### config.mk
export PLATFORM = asap7
export DESIGN_NAME = psc_frame_receiver
export DESIGN_NICKNAME = d
export VERILOG_FILES = /design/src/rtl/psc_frame_receiver.sv
export SDC_FILE = /design/constraint.sdc
export NUM_CORES = 1
export LEC_CHECK = 0
export BUFFER_PORTS_ARGS = -buffer_cell BUFx2_ASAP7_75t_R
export CAP_MARGIN = 20
export CORE_MARGIN = 1.5
export CORE_UTILIZATION = 53
export CORNER = TC
export CTS_CLUSTER_SIZE = 10
export DETAILED_ROUTE_END_ITERATION = 8
export GPL_TIMING_DRIVEN = 1
export MAX_ROUTING_LAYER = M5
export PLACE_DENSITY = 0.79
export SLEW_MARGIN = 15
export SYNTH_ARGS = -nofsm -noshare
export SYNTH_HDL_FRONTEND = slang
export SYNTH_SLANG_ARGS = --single-unit
### constraint.sdc
# times in ps, capacitances in fF
create_clock -name clk -period 550 [get_ports clk]
set_clock_uncertainty 5 [all_clocks]
set_input_delay 110 -clock clk [delete_from_list [all_inputs] [get_ports clk]]
set_output_delay 110 -clock clk [all_outputs]
set_load 3 [all_outputs]
### src/rtl/psc_frame_receiver.sv
// PSC link receive stage: K28.5 comma alignment with a HUNT/VERIFY/LOCKED
// state machine, symbol weight checking, and aligned 10-bit symbol delivery.
module psc_frame_receiver #(
  parameter int VERIFY_GAP = 16,
  parameter int LOSS_LIMIT = 4
) (
  input  logic        clk,
  input  logic        reset,
  input  logic        serial_in,
  output logic [9:0]  symbol_out,
  output logic        symbol_valid,
  output logic        is_comma,
  output logic        code_error,
  output logic        locked,
  output logic [15:0] error_count
);

  typedef enum logic [1:0] {HUNT, VERIFY, LOCKED} state_t;

  state_t      state_q, state_d;
  logic [9:0]  sr_q, sr_d;
  logic [3:0]  bcnt_q, bcnt_d;
  logic [7:0]  gap_q, gap_d;
  logic [3:0]  bad_q, bad_d;
  logic        offc_q, offc_d;
  logic [9:0]  sym_q, sym_d;
  logic        valid_q, valid_d;
  logic        comma_q, comma_d;
  logic        err_q, err_d;
  logic [15:0] ecnt_q, ecnt_d;

  logic        comma_match;
  logic        boundary;
  logic [3:0]  ones;
  logic        weight_ok;
  logic        emit;
  logic        go_hunt;
  logic [3:0]  bad_n;

  assign comma_match = (sr_q == 10'b0011111010) || (sr_q == 10'b1100000101);
  assign boundary    = (bcnt_q == 4'd9);
  assign weight_ok   = (ones >= 4'd4) && (ones <= 4'd6);

  always_comb begin
    ones = 4'd0;
    for (int i = 0; i < 10; i++) begin
      ones = ones + {3'b000, sr_q[i]};
    end
  end

  always_comb begin
    sr_d    = {sr_q[8:0], serial_in};
    state_d = state_q;
    bcnt_d  = boundary ? 4'd0 : bcnt_q + 4'd1;
    gap_d   = gap_q;
    bad_d   = bad_q;
    offc_d  = offc_q;
    sym_d   = sym_q;
    valid_d = 1'b0;
    comma_d = comma_q;
    err_d   = err_q;
    ecnt_d  = ecnt_q;
    emit    = 1'b0;
    go_hunt = 1'b0;
    bad_n   = bad_q;

    unique case (state_q)
      HUNT: begin
        bcnt_d = 4'd0;
        if (comma_match) begin
          state_d = VERIFY;
          gap_d   = 8'd0;
        end
      end
      VERIFY: begin
        if (boundary) begin
          if (comma_match) begin
            state_d = LOCKED;
            emit    = 1'b1;
            bad_d   = 4'd0;
            offc_d  = 1'b0;
          end else if (!weight_ok) begin
            go_hunt = 1'b1;
          end else begin
            gap_d = gap_q + 8'd1;
            if (gap_q + 8'd1 >= 8'(VERIFY_GAP)) go_hunt = 1'b1;
          end
        end else if (comma_match) begin
          go_hunt = 1'b1;
        end
      end
      LOCKED: begin
        // A good symbol only forgives past errors if the phase held since the last boundary.
        if (boundary) begin
          emit   = 1'b1;
          offc_d = 1'b0;
          if (!weight_ok)   bad_n = bad_q + 4'd1;
          else if (!offc_q) bad_n = 4'd0;
        end else if (comma_match) begin
          bad_n  = bad_q + 4'd1;
          offc_d = 1'b1;
        end
        bad_d = bad_n;
        if (bad_n >= 4'(LOSS_LIMIT)) go_hunt = 1'b1;
      end
      default: go_hunt = 1'b1;
    endcase

    if (emit) begin
      sym_d   = sr_q;
      valid_d = 1'b1;
      comma_d = comma_match;
      err_d   = !weight_ok;
      if (!weight_ok && ecnt_q != 16'hFFFF) ecnt_d = ecnt_q + 16'd1;
    end

    if (go_hunt) begin
      state_d = HUNT;
      bcnt_d  = 4'd0;
      gap_d   = 8'd0;
      bad_d   = 4'd0;
      offc_d  = 1'b0;
    end
  end

  always_ff @(posedge clk or posedge reset) begin
    if (reset) begin
      state_q <= HUNT;
      sr_q    <= 10'd0;
      bcnt_q  <= 4'd0;
      gap_q   <= 8'd0;
      bad_q   <= 4'd0;
      offc_q  <= 1'b0;
      sym_q   <= 10'd0;
      valid_q <= 1'b0;
      comma_q <= 1'b0;
      err_q   <= 1'b0;
      ecnt_q  <= 16'd0;
    end else begin
      state_q <= state_d;
      sr_q    <= sr_d;
      bcnt_q  <= bcnt_d;
      gap_q   <= gap_d;
      bad_q   <= bad_d;
      offc_q  <= offc_d;
      sym_q   <= sym_d;
      valid_q <= valid_d;
      comma_q <= comma_d;
      err_q   <= err_d;
      ecnt_q  <= ecnt_d;
    end
  end

  assign symbol_out   = sym_q;
  assign symbol_valid = valid_q;
  assign is_comma     = comma_q;
  assign code_error   = err_q;
  assign locked       = (state_q == LOCKED);
  assign error_count  = ecnt_q;

endmodule

==> metrics.md <==
| Metric | Value |
|---|---|
| Status | finished clean |
| Hold Vio Cnt, Final | 0 |
| Period utilization | 96.6% |
| Site Rows | 32 |
| CP max FO | 8 |
| I/O Buffers | 32 |
| Core Area | 77.4 sq um |
| Worst setup margin | ~19 ps |
| DP Worst Slack | ~5.5 ps |
| Max cap viols | 0 |
| Peak VDD IR | 0.00137 V |
| RSZ-0062 raised after global routing | true |
| Vias per inst | 6.08 |
| Hold Buf Count CTS | 0 |
| Vias | 2,760 |
| Worst-Skew Late Latency | between 60 and 70 ps |
| Hold slack | 33.7 ps |
| CTS tree | done |
| Seq/Total Area, Yosys | 49.2% |
| Worst Path Required | 590 ps |
| Clk buf depth | 2 |
| Post-Syn Area | 43.2 sq um |
| Clock sink total | 56 |
| Critical Path Source Type | flip-flop |
| Tmin final | between 500 and 600 ps |
| Initial core utilization | about 56% |
| CP arrival | 571 ps |
| Io pins | 33 |
| Seq cells post-synth | 56 |
| H-tree depth | 2 |
| HPWL after DPL | 521 um |
| Flop2flop setup slack | 19 ps |
| Final Max Slew Viols | 0 |
| Vias in the first global route | 2,500 |
| Routed M2 length | 272 um |
| Final setup vio count | 0 |
| Die H | 12.0 um |
| Post-route cell area | between 50 and 60 sq um |
| Ant diodes | 0 |
| Slew headroom | 25.7% |
| M3 WL | roughly 330 um |
| Avg Cell Area, Syn | approximately 0.15 sq um |
| Hold Crit Class | in -> reg |
| Crit path kind | reg -> reg |
| First-pass detailed-route iteration total | 3 |
| Routability Congestion | 0.550 |
| Clock Pin Slew Worst Setup and Hold Paths | 53 ps |
| Uppermost layer routed | M5 |
| Yosys warning count | 1 |
| Netlist cell types | 35 |
| Area Overhead vs Synth | 17.9% |
| Worst r2r path cells | 12 |
| Most frequent cells in the layout | 56 x DFFASRHQNx1, 56 x TIEHIx1, 52 x INVx1 |
| Power Dens Cells | 5100 nW/um^2 |
| Fmax | 1880 MHz |
| P_leak | 36.7 nW |
| Final ANT Viol Nets | 0 |
| 1st-iter DRT viols | 89 |
| Endpoint type of the worst setup path | flip-flop |
| DRC viols | 0 |
| Hold depth | 1 |
| Nets | roughly 400 |
| Per-cell routed wire length | 1.51 um |
| Post-DP Area | 49.5 sq um |
| CTS Buf Count | 5 |
| Mapped Cells | around 290 |
| Total gr overflow | 0 |
| Largest net degree at the start of global routing | 57 |
| Worst-Margin Slew | 238 ps |
| M4 wire len | 61 um |
| First-pass GRT wire length | 1180 um |
| Share of layout cells above drive strength 1 | ~28% |
| Placed Cells | 438 |
| Root Buffer | BUFx2 |
| Die area | 145 sq um |
| Die width | 12.0 um |
| Total GRT Usage | 7.64% |
| Final wirelength | 687 um |
| Fin cells | between 400 and 500 |
## layout make-up
cell class / count / area (sq um)
Tie cell: 56 / 2.45
Sequential cell: 56 / 21.2
Tap cell: 64 / 1.87
Multi-Input combinational cell: 167 / 18.6
Fill cell: 401 / 26.6
Timing Repair Buffer: 45 / 3.47
Clock inverter: 3 / 0.277
Inverter: 58 / 2.62
Clock buffer: 5 / 0.365
## kinds of logic after synthesis
family | count (synthesis) | share of synthesized area, %
fa+ha+maj | 5 | 2.36
other cells | 1 | 0.101
buf+inv | 67 | 7.77
compound gates | 53 | 14.4
simple gates | 94 | 20.4
flops | 56 | 49.2
xor+xnor | 15 | 5.78
## metal layers
layer  vias to the layer above  global-route usage [%]
M6                           0                       -
M2                        1530                    14.0
M5                           0                    1.89
M1                        1069                       -
M3                         138                    11.1
M4                          23                    1.81
M7                           -                       -
## final timing paths
check	end	startpoint
setup / recovery	gap_q[1]	sr_q[1]
hold / removal	sr_q[0]	serial_in
setup reg to reg	gap_q[1]	sr_q[1]
hold reg to reg	sr_q[1]	sr_q[0]
max in group asynchronous	gap_q[3]	reset
min in group asynchronous	error_count[5]	reset
## metrics by stage
step / power [mW] / utilization [%] / TNS [ps]
after floorplan: 0.192 / - / 0
after global placement: 0.203 / 63.9 / 0
after detailed placement: 0.205 / 63.9 / 0
after CTS: 0.256 / 64.8 / 0
after global routing: 0.271 / 65.7 / -12.0
final: 0.259 / 65.7 / 0
## cells in the mapped netlist, drive strengths merged
library cell	instances	share of area [%]
AND2	10	2.0
AND3	8	1.6
AND4	5	1.2
AND5	4	1.1
AO21	9	1.8
AO22	2	0.61
AO221	1	0.34
AO31	2	1.1
AOI21	4	1.1
AOI211	1	0.41
AOI22	3	1.0
BUF	9	1.8
DFFASRHQN	56	49
FA	5	2.4
INV	58	6.0
NAND2	18	3.6
NOR2	14	2.8
NOR3	2	0.74
OA21	19	4.5
OA211	3	0.81
OA221	1	0.54
OAI21	7	1.9
OAI22	1	0.34
OR2	4	0.81
OR3	16	3.3
OR4	10	2.4
OR5	3	0.81
TIEHI	1	0.10
XNOR2	14	5.4
XOR2	1	0.37
## critical path, cell delays in order (launching register included)
cell         delay [ps]
DFFASRHQNx1          79
INVx2                20
FAx1                 58
FAx1                 46
INVx1                19
FAx1                 80
INVx1                22
AO31x2               26
AND2x4               23
AND4x1               38
OA21x2               36
AND5x1               43
OR3x1                18
## where the power goes
group / switching [mW] / internal (mW) / total, mW / leakage (nW)
Clock: 0.0392 / 0.0127 / 0.0519 / 0.674
Combinational: 0.0527 / 0.0480 / 0.101 / 27.5
Sequential: 0.0145 / 0.0922 / 0.107 / 8.52
## what timing repair did
| item | in CTS | in global routing |
|---|---|---|
| gates resized for setup | 0 | 2 |
| pin swaps | 1 | 1 |
| setup buffers | 1 | 7 |
| endpoints found under the setup margin | 4 | 13 |
## sequential cells by signal, summed over array words and instances (netlist names)
name          cells
is_comma          1
offc_q            1
symbol_valid      1
error_count      16
code_error        1
bcnt_q            4
sr_q             10
state_q           2
symbol_out       10
gap_q             8
bad_q             2
Power figures use the tool's default switching activity.
